$ cat config.mk
export PLATFORM = ihp-sg13g2
export DESIGN_NAME = irq_controller_flat
export DESIGN_NICKNAME = d
export VERILOG_FILES = /design/src/rtl/irq_controller_pkg.sv /design/src/rtl/irq_controller_if.sv /design/src/rtl/irq_controller_prio_enc.sv /design/src/rtl/irq_controller.sv /design/src/flat_wrapper.sv
export SDC_FILE = /design/constraint.sdc
export NUM_CORES = 1
export LEC_CHECK = 0
export BUFFER_PORTS_ARGS = -buffer_cell sg13g2_buf_2
export CORE_MARGIN = 25
export CORE_UTILIZATION = 53
export CTS_CLUSTER_DIAMETER = 30
export CTS_CLUSTER_SIZE = 7
export DETAILED_ROUTE_END_ITERATION = 7
export PLACE_DENSITY = 0.81
export SLEW_MARGIN = 20
export SYNTH_ARGS = -nofsm -noshare
export SYNTH_HDL_FRONTEND = slang
export SYNTH_SLANG_ARGS = --single-unit
$ cat constraint.sdc
create_clock -name clk -period 1.2 [get_ports clk]
set_input_delay 0 -clock clk [delete_from_list [all_inputs] [get_ports clk]]
set_output_delay 0 -clock clk [all_outputs]
set_load 0.005 [all_outputs]
$ cat src/rtl/irq_controller_pkg.sv
// Shared constants for the interrupt controller: sizes, register offsets,
// CTRL bit positions and FSM state encodings.
package irq_controller_pkg;

   localparam int N_SRC = 8;
   localparam int VEC_W = 3;

   localparam logic [7:0] DEF_BASE_ADDR = 8'h10;

   // Register offsets from BASE_ADDR
   localparam logic [7:0] OFF_MASK    = 8'd0;
   localparam logic [7:0] OFF_PENDING = 8'd1;
   localparam logic [7:0] OFF_CTRL    = 8'd2;

   // CTRL register bit positions
   localparam int CTRL_GIE     = 0;
   localparam int CTRL_IN_SVC  = 1;
   localparam int CTRL_VEC_LSB = 2;

   typedef enum logic [1:0] {
      ST_IDLE = 2'd0,
      ST_REQ  = 2'd1,
      ST_SVC  = 2'd2
   } state_t;

endpackage

$ cat src/rtl/irq_controller_if.sv
// Bundle of the peripheral flag lines, the 8-bit IO bus and the CPU
// irq/ack/done handshake. The controller is the slave side.
interface irq_controller_if;
   import irq_controller_pkg::*;

   logic [N_SRC-1:0] src_flag;
   logic [N_SRC-1:0] src_clr;
   logic [7:0]       address;
   logic [7:0]       din;
   logic             w_en;
   logic             r_en;
   logic [7:0]       dout;
   logic             irq;
   logic [VEC_W-1:0] irq_vec;
   logic             irq_ack;
   logic             irq_done;

   modport master (
      output src_flag, address, din, w_en, r_en, irq_ack, irq_done,
      input  src_clr, dout, irq, irq_vec
   );

   modport slave (
      input  src_flag, address, din, w_en, r_en, irq_ack, irq_done,
      output src_clr, dout, irq, irq_vec
   );

endinterface

$ cat src/rtl/irq_controller_prio_enc.sv
// Lowest-index-wins priority encoder with an any-valid flag. Purely
// combinational so it can be reused wherever a fixed-priority pick is needed.
module irq_controller_prio_enc #(
   parameter int N = 8,
   parameter int W = $clog2(N)
) (
   input  logic [N-1:0] req,
   output logic [W-1:0] idx,
   output logic         valid
);

   // Scan from the top down so the lowest set index is the last one written.
   always_comb begin
      // NOTE: every output gets a default first, so no path leaves it unassigned and no latch is inferred.
      idx   = '0;
      valid = 1'b0;
      for (int i = N - 1; i >= 0; i--) begin
         if (req[i]) begin
            idx   = W'(i);
            valid = 1'b1;
         end
      end
   end

endmodule

$ cat src/rtl/irq_controller.sv
// Interrupt controller: MASK/PENDING/CTRL registers on the IO bus, a
// three-state request FSM towards the CPU, and one-cycle flag-clear pulses
// back to the serviced peripheral.
module irq_controller
   import irq_controller_pkg::*;
#(
   parameter logic [7:0] BASE_ADDR = DEF_BASE_ADDR
) (
   input  logic            clk,
   input  logic            rst_n,
   irq_controller_if.slave bus
);

   localparam logic [7:0] ADDR_MASK    = BASE_ADDR + OFF_MASK;
   localparam logic [7:0] ADDR_PENDING = BASE_ADDR + OFF_PENDING;
   localparam logic [7:0] ADDR_CTRL    = BASE_ADDR + OFF_CTRL;

   state_t           state_q, state_d;
   logic             irq_q, irq_d;
   logic [VEC_W-1:0] vec_q, vec_d;
   logic [N_SRC-1:0] clr_q, clr_d;

   logic [N_SRC-1:0] mask_q;
   logic             gie_q;
   logic [7:0]       dout_q;

   logic [N_SRC-1:0] pend;
   logic [VEC_W-1:0] sel;
   logic             any_pend;
   logic             in_service;
   logic [7:0]       ctrl_rd;

   assign pend       = bus.src_flag & mask_q;
   assign in_service = (state_q == ST_SVC);

   always_comb begin
      ctrl_rd                                 = '0;
      ctrl_rd[CTRL_GIE]                       = gie_q;
      ctrl_rd[CTRL_IN_SVC]                    = in_service;
      ctrl_rd[CTRL_VEC_LSB +: VEC_W]          = vec_q;
   end

   irq_controller_prio_enc #(
      .N (N_SRC),
      .W (VEC_W)
   ) u_prio_enc (
      .req   (pend),
      .idx   (sel),
      .valid (any_pend)
   );

   // Next-state and registered-output decisions of the request FSM.
   always_comb begin
      state_d = state_q;
      irq_d   = irq_q;
      vec_d   = vec_q;
      clr_d   = '0;
      case (state_q)
         ST_IDLE: begin
            if (gie_q && any_pend) begin
               vec_d   = sel;
               irq_d   = 1'b1;
               state_d = ST_REQ;
            end
         end
         ST_REQ: begin
            // Acknowledge takes priority over a simultaneous withdraw.
            if (bus.irq_ack) begin
               irq_d        = 1'b0;
               clr_d[vec_q] = 1'b1;
               state_d      = ST_SVC;
            end else if (!gie_q || !pend[vec_q]) begin
               irq_d   = 1'b0;
               state_d = ST_IDLE;
            end
         end
         ST_SVC: begin
            if (bus.irq_done) begin
               state_d = ST_IDLE;
            end
         end
         default: begin
            irq_d   = 1'b0;
            state_d = ST_IDLE;
         end
      endcase
   end

   // FSM state and the registered irq, vector and clear-pulse outputs.
   always_ff @(posedge clk) begin
      // NOTE: reset is tested inside the clocked branch, so it is synchronous and only acts on a clock edge.
      if (!rst_n) begin
         state_q <= ST_IDLE;
         irq_q   <= 1'b0;
         vec_q   <= '0;
         clr_q   <= '0;
      end else begin
         // NOTE: non-blocking assignments so every register samples pre-edge values regardless of statement order.
         state_q <= state_d;
         irq_q   <= irq_d;
         vec_q   <= vec_d;
         clr_q   <= clr_d;
      end
   end

   // Register file: MASK and GIE writes, registered read data.
   always_ff @(posedge clk) begin
      if (!rst_n) begin
         mask_q <= '0;
         gie_q  <= 1'b0;
         dout_q <= '0;
      end else begin
         if (bus.w_en) begin
            if (bus.address == ADDR_MASK) mask_q <= bus.din;
            if (bus.address == ADDR_CTRL) gie_q  <= bus.din[CTRL_GIE];
         end
         if (bus.r_en) begin
            case (bus.address)
               ADDR_MASK:    dout_q <= mask_q;
               ADDR_PENDING: dout_q <= pend;
               ADDR_CTRL:    dout_q <= ctrl_rd;
               default:      dout_q <= dout_q;
            endcase
         end
      end
   end

   assign bus.irq     = irq_q;
   assign bus.irq_vec = vec_q;
   assign bus.src_clr = clr_q;
   assign bus.dout    = dout_q;

endmodule
$ cat src/flat_wrapper.sv
// flat-port wrapper written by rule: the top's interface ports become plain ports
module irq_controller_flat import irq_controller_pkg::*;
#(
   parameter logic [7:0] BASE_ADDR = DEF_BASE_ADDR
)
  (clk, rst_n, bus_src_flag, bus_address, bus_din, bus_w_en, bus_r_en, bus_irq_ack, bus_irq_done, bus_src_clr, bus_dout, bus_irq, bus_irq_vec);
  irq_controller_if bus_i ();
  input  logic clk;
  input  logic rst_n;
  input wire logic [$bits(bus_i.src_flag)-1:0] bus_src_flag;
  input wire logic [$bits(bus_i.address)-1:0] bus_address;
  input wire logic [$bits(bus_i.din)-1:0] bus_din;
  input wire logic [$bits(bus_i.w_en)-1:0] bus_w_en;
  input wire logic [$bits(bus_i.r_en)-1:0] bus_r_en;
  input wire logic [$bits(bus_i.irq_ack)-1:0] bus_irq_ack;
  input wire logic [$bits(bus_i.irq_done)-1:0] bus_irq_done;
  output wire logic [$bits(bus_i.src_clr)-1:0] bus_src_clr;
  output wire logic [$bits(bus_i.dout)-1:0] bus_dout;
  output wire logic [$bits(bus_i.irq)-1:0] bus_irq;
  output wire logic [$bits(bus_i.irq_vec)-1:0] bus_irq_vec;
  assign bus_i.src_flag = bus_src_flag;
  assign bus_i.address = bus_address;
  assign bus_i.din = bus_din;
  assign bus_i.w_en = bus_w_en;
  assign bus_i.r_en = bus_r_en;
  assign bus_i.irq_ack = bus_irq_ack;
  assign bus_i.irq_done = bus_irq_done;
  assign bus_src_clr = bus_i.src_clr;
  assign bus_dout = bus_i.dout;
  assign bus_irq = bus_i.irq;
  assign bus_irq_vec = bus_i.irq_vec;
  irq_controller #(.BASE_ADDR(BASE_ADDR)) u_core (.clk(clk), .rst_n(rst_n), .bus(bus_i));
endmodule
==> results.ini, run 1 <==
[run_status]
outcome = finished clean

[sta]
setup_viol = 0
period_needed_ns = 1.06
rsz0062_at_grt = false
slew_violations = 0
slew_headroom_pct = 89.8
fmax_mhz = 941
timing.final.hold_violations = 0
setup_tns_ns = 0
setup_ws_ns = 0.138
holdWs_ns = 0.0460
period_share_pct = 88.5
worstMarginPinSlew_ns = 0.255
drv_fanout = 0
fin_skew_ns = 0.00396

[route]
routed-wl-metal3_um = 2770
dr_wl_metal4_um = 57
routed_wl_um = 6280
metal2_length_um = 3460
drc = 0
vias_per_cell = 5.21
ant_nets = 0
detail_route.iter0.violations = 69
drtPass1Iterations = 4
vias = 1468
wl_per_cell_um = 22.3

[hold_path]
hold_path.class = in2reg
hp-start = rst_n

[power_and_ir_drop]
p_int_mw = 1.72
clkPwrFrac_pct = 25.2
switchingPower_uw = 280
switching_share_pct = 14.0
total_power_mw = 2.00
p_leak_nw = 112
pwr-share-seq_pct = 69.8
ir_drop_uv = 8160
powerDensity_mw_per_mm2 = 510
p_comb_share_pct = 5.0

[worst_setup_path]
slowest_delay_ns = 0.40
worstPathCellList = nor2b_1 -> a22oi_1 -> dlygate4sd3_1 -> nor2_1
critPathMaxFanout = 4
cp-end-kind = register
worstPathArrival_ns = 1.15
r2r_start = u_core.state_q[0]$_SDFFE_PN0P_
cp-start-kind = register
cp.required_ns = 1.29
crit_path_start = u_core.state_q[0]$_SDFFE_PN0P_
path_class = reg2reg
slowest_stage = dlygate4sd3_1

[cts]
cts_htree_levels = 3
cts_sinks = 31
cts_buffer_depth = 2
cts_resized = 0
cts_made_buffers = 9
hold_buffers = 8
cts_tree = built
clk-insertion-delay-late_ns = 0.22
cts_setup_buffers = 0
ctsRootBufferMaster = buf_4
clk_pin_slew_ns = 0.04

[floorplan]
die_x_um = 126
die_y_um = 126
start_util_pct = 56.3
tap_cells = 0
coreArea_mm2 = 0.00538
dieArea_mm2 = 0.0158
rows = 19
pin_count = 50

[global_routing]
antenna_found_initial = 0
grt_max_degree = 9
grt_pass1_vias = 1550
grt_pass1_wl_um = 9630
overflow = 0
grt_use_total_pct = 5.66

[synthesis]
syn_inst = 182
synth_area_leader_cell = dfrbpq_1
synthXorXnorAreaFrac_pct = 0
synth_commonest_cells = nand2_1 (32), dfrbpq_1 (31), nor2_1 (13)
synth.most_common_cell = nand2_1
syn_avg_cell_area_um2 = 16.6
yosys_warnings = 1
yosys.area_share.simple_pct = 25.9
yosysTopAreaCellShare_pct = 50.1
synthTopCellsByArea = dfrbpq_1 (50%), nand2_1 (7.7%), a21oi_1 (3.6%)
seq_area_frac_synth_pct = 50.1
synth_seq_cells = 31
netlist_area_mm2 = 0.00303
synth-compound-area-share_pct = 12.7
synth_cell_types = 29
synth_ff_type = dfrbpq_1
synthMuxAreaShare_pct = 5.51
synth_comb_area_leader = simple AND/OR/NAND/NOR gates

[place]
place_ws_ns = 0.136
dpl-instance-area_mm2 = 0.00363
port_buffers = 49
place_hpwl_um = 5120
place_congestion = 0.521
dp_cells = 262

[layout]
postLayoutCoreUtil_pct = 73.0
fin_area_mm2 = 0.00393
diodes = 0
stdcell_count = 282
syn_to_final_growth_pct = 29.6
final_nets = 313
drive_gt1_share_pct = 22.0

[flow_run]
drv_cap = 0

area by class of cell:
cell class,count,area (um2)
clock inverter,1,5.44
inverter,7,38.1
timing repair buffer,68,673
multi-input combinational,135,1340
sequential,31,1520
clock buffer,9,131
tie,31,225
fill,258,1450
per-layer routing:
metal / track usage, % / part of all wire, % / vias to the layer above
Metal4: 0 / 0.91 / 0
Metal1: - / - / 823
Metal5: 0 / 0 / -
Metal3: 8.80 / 44 / 12
Metal2: 14.5 / 55 / 633
kinds of logic after synthesis:
group,Yosys count
simple gates,91
compound gates,37
flops,31
buf+inv,15
mux,7
other cells,1
power groups by stage:
stage | Sequential (mW) | Clock [mW] | Combinational (mW)
after CTS | 1.40 | 0.517 | 0.0946
final | 1.40 | 0.506 | 0.0996
after global placement | 1.41 | 0 | 0.0783
after detailed placement | 1.41 | 0 | 0.0788
after floorplan | 1.41 | 0 | 0.0337
after global routing | 1.40 | 0.565 | 0.110
critical path: cells and delay by family (launching register included):
kind / cells / cell delay [ns]
AOI/OAI and AO/OA: 1 / 0.10
buffers and inverters: 1 / 0.40
DFF: 1 / 0.21
and+or+nand+nor: 2 / 0.23
final timing paths:
kind	end	slack (ns)	depth (start not counted)
worst min-delay path	u_core.bus.src_clr[0]$_SDFF_PN0_	0.05	3
worst max register to register	u_core.state_q[1]$_SDFFE_PN0P_	0.14	4
worst min register to register	u_core.bus.dout[7]$_SDFFE_PN0P_	0.30	2
worst max-delay path	u_core.state_q[1]$_SDFFE_PN0P_	0.14	4
flip-flops by register name (all words and copies together), names as in the netlist:
signal,cells
u_core.bus.irq,1
u_core.state_q,2
u_core.bus.irq_vec,3
u_core.bus.dout,8
u_core.mask_q,8
u_core.bus.src_clr,8
u_core.gie_q,1
placed cells by master (no fill, tap or decap):
master          n
buf_2          49
nand2_1        32
dfrbpq_1       31
tiehi          31
nor2_1         13
a21oi_1        12
nand2b_1       11
o21ai_1        11
dlygate4sd3_1  10
buf_4           9
buf_1           9
inv_1           8
nor2b_1         7
a22oi_1         7
and2_1          7
nor3_1          5
mux2_1          5
nand3_1         4
a221oi_1        4
or3_1           3
a21oi_2         3
or2_1           2
and3_1          2
nand4_1         2
mux4_1          2
nor4_2          1
nor4_1          1
nand3b_1        1
(Power assumes the default switching activity.)
==> run 2, diff against run 1 <==
CORE_MARGIN = unset   (was 25)
==> run 2 against run 1 <==
Clock skew grew 0.0016 ns. Die area shrank 22%. Worst setup slack gained 0.048 ns.
==> results.ini, run 2 (synthesis results as in run 1) <==
[run_status]
outcome = finished clean

[sta]
setup_viol = 0  ; unchanged
period_share_pct = 84.6  ; -4.0 points
slew_headroom_pct = 89.3  ; -0.48 points
setup_ws_ns = 0.185  ; +0.0477 ns
period_needed_ns = 1.01  ; -0.0477 ns
rsz0062_at_grt = false
fmax_mhz = 985  ; +4.7%
fin_skew_ns = 0.00556  ; +0.00159 ns
holdWs_ns = 0.0244  ; -0.0216 ns
slew_violations = 0  ; unchanged
setup_tns_ns = 0  ; unchanged
timing.final.hold_violations = 0  ; unchanged
worstMarginPinSlew_ns = 0.267  ; +0.0121 ns
drv_fanout = 0  ; unchanged

[cts]
cts_buffer_depth = 2  ; unchanged
cts_made_buffers = 9  ; unchanged
cts_sinks = 31  ; unchanged
cts_tree = built
ctsRootBufferMaster = buf_4
cts_resized = 0  ; unchanged
clk_pin_slew_ns = 0.04  ; about the same
cts_htree_levels = 3  ; unchanged
clk-insertion-delay-late_ns = 0.21  ; about the same

[place]
port_buffers = 49  ; unchanged
place_ws_ns = 0.197  ; +0.0603 ns
place_congestion = 0.477  ; -8.5%
dp_cells = 262  ; unchanged
place_hpwl_um = 4920  ; -3.9%

[worst_setup_path]
crit_path_start = u_core.state_q[0]$_SDFFE_PN0P_
cp-start-kind = register
worst-r2r-cell-count = 4  ; unchanged
r2r_start = u_core.state_q[0]$_SDFFE_PN0P_
cp-end-kind = register
path_class = reg2reg
rr_endpoint = u_core.state_q[1]$_SDFFE_PN0P_
cp.required_ns = 1.29  ; about the same
critPathMaxFanout = 4  ; unchanged
worstPathArrival_ns = 1.11  ; -0.04 ns
rrSetupSlack_ns = 0.19  ; +0.05 ns

[route]
routed_wl_um = 6230  ; -0.84%
wl_per_cell_um = 22.0  ; -1.2%
vias_per_cell = 5.54  ; +6.4%
ant_nets = 0  ; unchanged
vias = 1567  ; +6.7%
drc = 0  ; unchanged
drtPass1Iterations = 4  ; unchanged
detail_route.iter0.violations = 115  ; +67%

[layout]
drive_gt1_share_pct = 22.3  ; +0.28 points
multi_input_area_mm2 = 0.00134  ; unchanged
final_cell_mix = buf_2 (49), nand2_1 (32), dfrbpq_1 (31), tiehi (31), nor2_1 (13)
fillers = 249  ; -3.5%
diodes = 0  ; unchanged
regArea_mm2 = 0.00152  ; unchanged
stdcell_count = 283  ; +0.35%
final_nets = 314  ; +0.32%
layout_commonest_cell = buf_2
syn_to_final_growth_pct = 30.4

[floorplan]
die_y_um = 111  ; -12%
dieArea_mm2 = 0.0122  ; -22%
die_x_um = 111  ; -12%
coreArea_mm2 = 0.00538  ; unchanged
rows = 19  ; unchanged
tap_cells = 0  ; unchanged
start_util_pct = 56.3  ; unchanged
pin_count = 50  ; unchanged

[global_routing]
grt_max_degree = 9  ; unchanged
grt_use_total_pct = 7.46  ; +1.8 points
grt_pass1_wl_um = 9960  ; +3.5%
grt_pass1_vias = 1617  ; +4.3%
antenna_found_initial = 0  ; unchanged
overflow = 0  ; unchanged

[power_and_ir_drop]
p_leak_nw = 113  ; +1.6%
ir_drop_uv = 9580  ; +17%
powerDensity_mw_per_mm2 = 511  ; +0.15%

[hold_path]
hp-start = bus_irq_ack
hold_depth = 3  ; unchanged
hold_path.class = in2reg
min_to = u_core.bus.src_clr[0]$_SDFF_PN0_

[flow_run]
drv_cap = 0  ; unchanged

run 2: worst max-delay path: stages (launching register included):
cell	delay [ns]
dfrbpq_1	0.21
nor2b_1	0.15
a22oi_1	0.10
dlygate4sd3_1	0.39
nor2_1	0.05
run 2: where the power goes:
| group | total, mW | internal (mW) | switching [mW] |
|---|---|---|---|
| logic | 0.104 | 0.0515 | 0.0519 |
| clock network | 0.517 | 0.276 | 0.241 |
| registers | 1.40 | 1.40 | 0.000475 |
| total | 2.02 | 1.72 | 0.293 |
run 2: worst max-delay path by stage:
stage / cells after the start / slack [ns] / end
after floorplan: 5 / 0.25 / u_core.bus.irq$_SDFFE_PN0P_
after global placement: 7 / 0.20 / u_core.mask_q[5]$_SDFFE_PN0P_
after detailed placement: 7 / 0.20 / u_core.mask_q[5]$_SDFFE_PN0P_
after CTS: 4 / 0.20 / u_core.state_q[1]$_SDFFE_PN0P_
after global routing: 4 / 0.13 / u_core.state_q[1]$_SDFFE_PN0P_
final: 4 / 0.19 / u_core.state_q[1]$_SDFFE_PN0P_
run 2: cell type report:
cell class	count	area share, %
Sequential cell	31	38.4
Tie cell	31	5.69
Inverter	7	0.964
Multi-Input combinational cell	135	33.8
Clock buffer	9	3.31
Clock inverter	1	0.138
Timing Repair Buffer	69	17.6
run 2: metal layers:
metal | part of all wire (%) | up-vias | wire [um] | track usage, %
Metal4 | 3.8 | 0 | 236 | 0
Metal3 | 44 | 35 | 2770 | 11.5
Metal1 | - | 824 | - | -
Metal5 | 0 | - | 0 | 0
Metal2 | 52 | 708 | 3230 | 19.4
run 2: timing repair:
action / in CTS / in global routing
endpoints found under the hold margin: 11 / 0
setup buffers: 0 / 0
hold buffers: 11 / 0
run 2: stage by stage:
stage / util, % / power, mW / cell area [um2]
2_1_floorplan: - / 1.45 / 3250
3_5_place_dp: 67.6 / 1.49 / 3640
5_1_grt: 73.5 / 2.08 / 3950
6_report: 73.5 / 2.02 / 3950
4_1_cts: 73.5 / 2.02 / 3950
3_3_place_gp: 67.6 / 1.49 / 3640
==> run 3, diff against run 2 <==
CORE_UTILIZATION = 48   (was 53)
PLACE_DENSITY = 0.78   (was 0.81)
clock period = 0.9 ns   (was 1.2 ns; I/O delays follow)
==> run 3 against run 2 <==
The run now ends with setup timing unresolved. Global-route usage shrank 0.59 points. Utilization down 3.8 points. First-iteration DRC count fell by 29%. Largest cell class unchanged.
==> results.ini, run 3 (synthesis results as in run 1) <==
[cts]
cts_buffer_depth = 2  ; unchanged
cts_htree_levels = 3  ; unchanged
cts_made_buffers = 9  ; unchanged
cts_tree = built
clk_pin_slew_ns = 0.04  ; about the same
clk-insertion-delay-late_ns = 0.22  ; about the same
cts_sinks = 31  ; unchanged
ctsRootBufferMaster = buf_4

[place]
place_congestion = 0.484  ; +1.5%
place_hpwl_um = 4860  ; -1.3%
port_buffers = 49  ; unchanged
dpl-instance-area_mm2 = 0.00377  ; +3.6%

[layout]
drive_gt1_share_pct = 28.1  ; +5.8 points
layout_commonest_cell = buf_2
syn_to_final_growth_pct = 36.8
fin_area_mm2 = 0.00415  ; +4.9%
final_cell_mix = buf_2 (53), tiehi (31), nand2_1 (28)
fillers = 311  ; +25%
postLayoutCoreUtil_pct = 69.7  ; -3.8 points
final_nets = 334  ; +6.4%
diodes = 0  ; unchanged

[floorplan]
dieArea_mm2 = 0.0131  ; +7.1%
die_y_um = 114  ; +3.5%
die_x_um = 114  ; +3.5%
rows = 20  ; +1
pin_count = 50  ; unchanged
coreArea_mm2 = 0.00595  ; +11%
tap_cells = 0  ; unchanged
start_util_pct = 50.9  ; -5.4 points

[power_and_ir_drop]
p_leak_nw = 132  ; +16%
ir_drop_uv = 5600  ; -42%
powerDensity_mw_per_mm2 = 646  ; +27%

[worst_setup_path]
cp.required_ns = 0.99  ; -0.30 ns
path_class = reg2reg
endpoint = u_core.bus.irq$_SDFFE_PN0P_
worst-path-stages = 5  ; +1
slowest_stage = nand4_1
slowest_delay_ns = 0.21  ; -0.18 ns
cp-end-kind = register
worstPathCellList = a22oi_1 -> nand4_1 -> and2_1 -> o21ai_1 -> a21oi_1
rrSetupSlack_ns = -0.04  ; -0.23 ns
crit_family = simple AND/OR/NAND/NOR gates
worst-path-buf-inv = 0  ; -1
rr_endpoint = u_core.bus.irq$_SDFFE_PN0P_
worst-r2r-cell-count = 5  ; +1
cp-start-kind = register
crit_path_start = u_core.mask_q[7]$_SDFFE_PN0P_
critPathMaxFanout = 5  ; +1
worstPathArrival_ns = 1.03  ; -0.08 ns
r2r_start = u_core.mask_q[7]$_SDFFE_PN0P_

[sta]
fin_skew_ns = 0.00414  ; -0.00142 ns
timing.final.hold_violations = 0  ; unchanged
period_share_pct = 104  ; +20 points
holdWs_ns = 0.0256  ; +0.00115 ns
slew_violations = 0  ; unchanged
rsz0062_at_grt = true
slew_headroom_pct = 92.3  ; +3.0 points
period_needed_ns = 0.940  ; -0.0748 ns
worstMarginPinSlew_ns = 0.192  ; -0.0753 ns
setup_ws_ns = -0.0400  ; -0.225 ns
drv_fanout = 0  ; unchanged
setup_viol = 2  ; +2
fmax_mhz = 1060  ; +8.0%

[global_routing]
antenna_found_initial = 0  ; unchanged
grt_max_degree = 9  ; unchanged
overflow = 0  ; unchanged
grt_pass1_vias = 1638  ; +1.3%
grt_pass1_wl_um = 9620  ; -3.5%
grt_use_total_pct = 6.87  ; -0.59 points

[route]
dr_wl_metal4_um = 133  ; -44%
detail_route.iter0.violations = 82  ; -29%
wl_per_cell_um = 20.7  ; -6.1%
ant_nets = 0  ; unchanged
routed-wl-metal3_um = 2610  ; -5.7%
vias = 1579  ; +0.77%
vias_per_cell = 5.21  ; -5.9%
routed_wl_um = 6260  ; +0.51%
drtPass1Iterations = 4  ; unchanged
metal2_length_um = 3520  ; +9.1%
drc = 0  ; unchanged

[run_status]
outcome = finished, violations left
violations = setup timing

[hold_path]
hold_path.class = in2reg
hp-start = bus_irq_ack

[flow_run]
drv_cap = 0  ; unchanged

-- run 3: cell types whose count changed in the layout (fill, tap and decap cells not counted), sizes merged --
cell / before / now
dlygate4sd3: 11 / 9
buf: 67 / 89
-- run 3: worst min-delay path, cell delays in order --
cell and delay [ns]:
buf_2 0.07, a22oi_1 0.09, nor2_1 0.04
-- run 3: final cells by class --
cell class              instances  area, um2  share of cell area, %
repair buffers                 89        831                   20.0
inverters                       7       38.1                  0.919
flip-flops and latches         31       1530                   37.0
tie cells                      31        225                   5.43
multi-input cells             135       1380                   33.3
clock buffers                   9        131                   3.15
clock inverters                 1       5.44                  0.131
-- run 3: what timing repair did --
action | CTS | global route
setup buffers | 0 | 5
endpoints found under the setup margin | 2 | 12
pin swaps | 0 | 7
resized for setup | 5 | 13
hold endpoints to repair | 9 | 0
hold buffers | 9 | 0
-- run 3: power breakdown --
group,switching [mW],internal (mW)
Clock,0.306,0.368
Sequential,0.000595,1.87
Combinational,0.0703,0.0692
-- run 3: how the worst min path moves through the flow --
stage / cells past startpoint / slack (ns) / to
2_1_floorplan: 2 / 0.10 / u_core.mask_q[0]$_SDFFE_PN0P_
3_3_place_gp: 3 / 0.17 / u_core.mask_q[7]$_SDFFE_PN0P_
3_5_place_dp: 3 / 0.17 / u_core.mask_q[3]$_SDFFE_PN0P_
4_1_cts: 3 / 0.004 / u_core.state_q[1]$_SDFFE_PN0P_
5_1_grt: 3 / 0.02 / u_core.state_q[1]$_SDFFE_PN0P_
6_report: 3 / 0.03 / u_core.state_q[1]$_SDFFE_PN0P_
-- run 3: stage by stage --
| step | worst slack, ns | TNS, ns | total power [mW] | instances |
|---|---|---|---|---|
| 6_report | -0.0400 | -0.0555 | 2.68 | 303 |
| 5_1_grt | -0.0517 | -0.130 | 2.76 | 303 |
| 4_1_cts | 0.00415 | 0 | 2.69 | 298 |
| 3_5_place_dp | -0.0855 | -0.820 | 1.99 | 279 |
| 3_3_place_gp | -0.0675 | -0.652 | 1.99 | 279 |
| 2_1_floorplan | 0.00228 | 0 | 1.93 | 212 |
-- run 3: layer usage --
metal   global-route usage, %  vias to the layer above  part of all wire, %
Metal3                   10.8                       29                   42
Metal4                      0                        0                  2.1
Metal1                      -                      867                    -
Metal5                      0                        -                    0
Metal2                   17.5                      683                   56
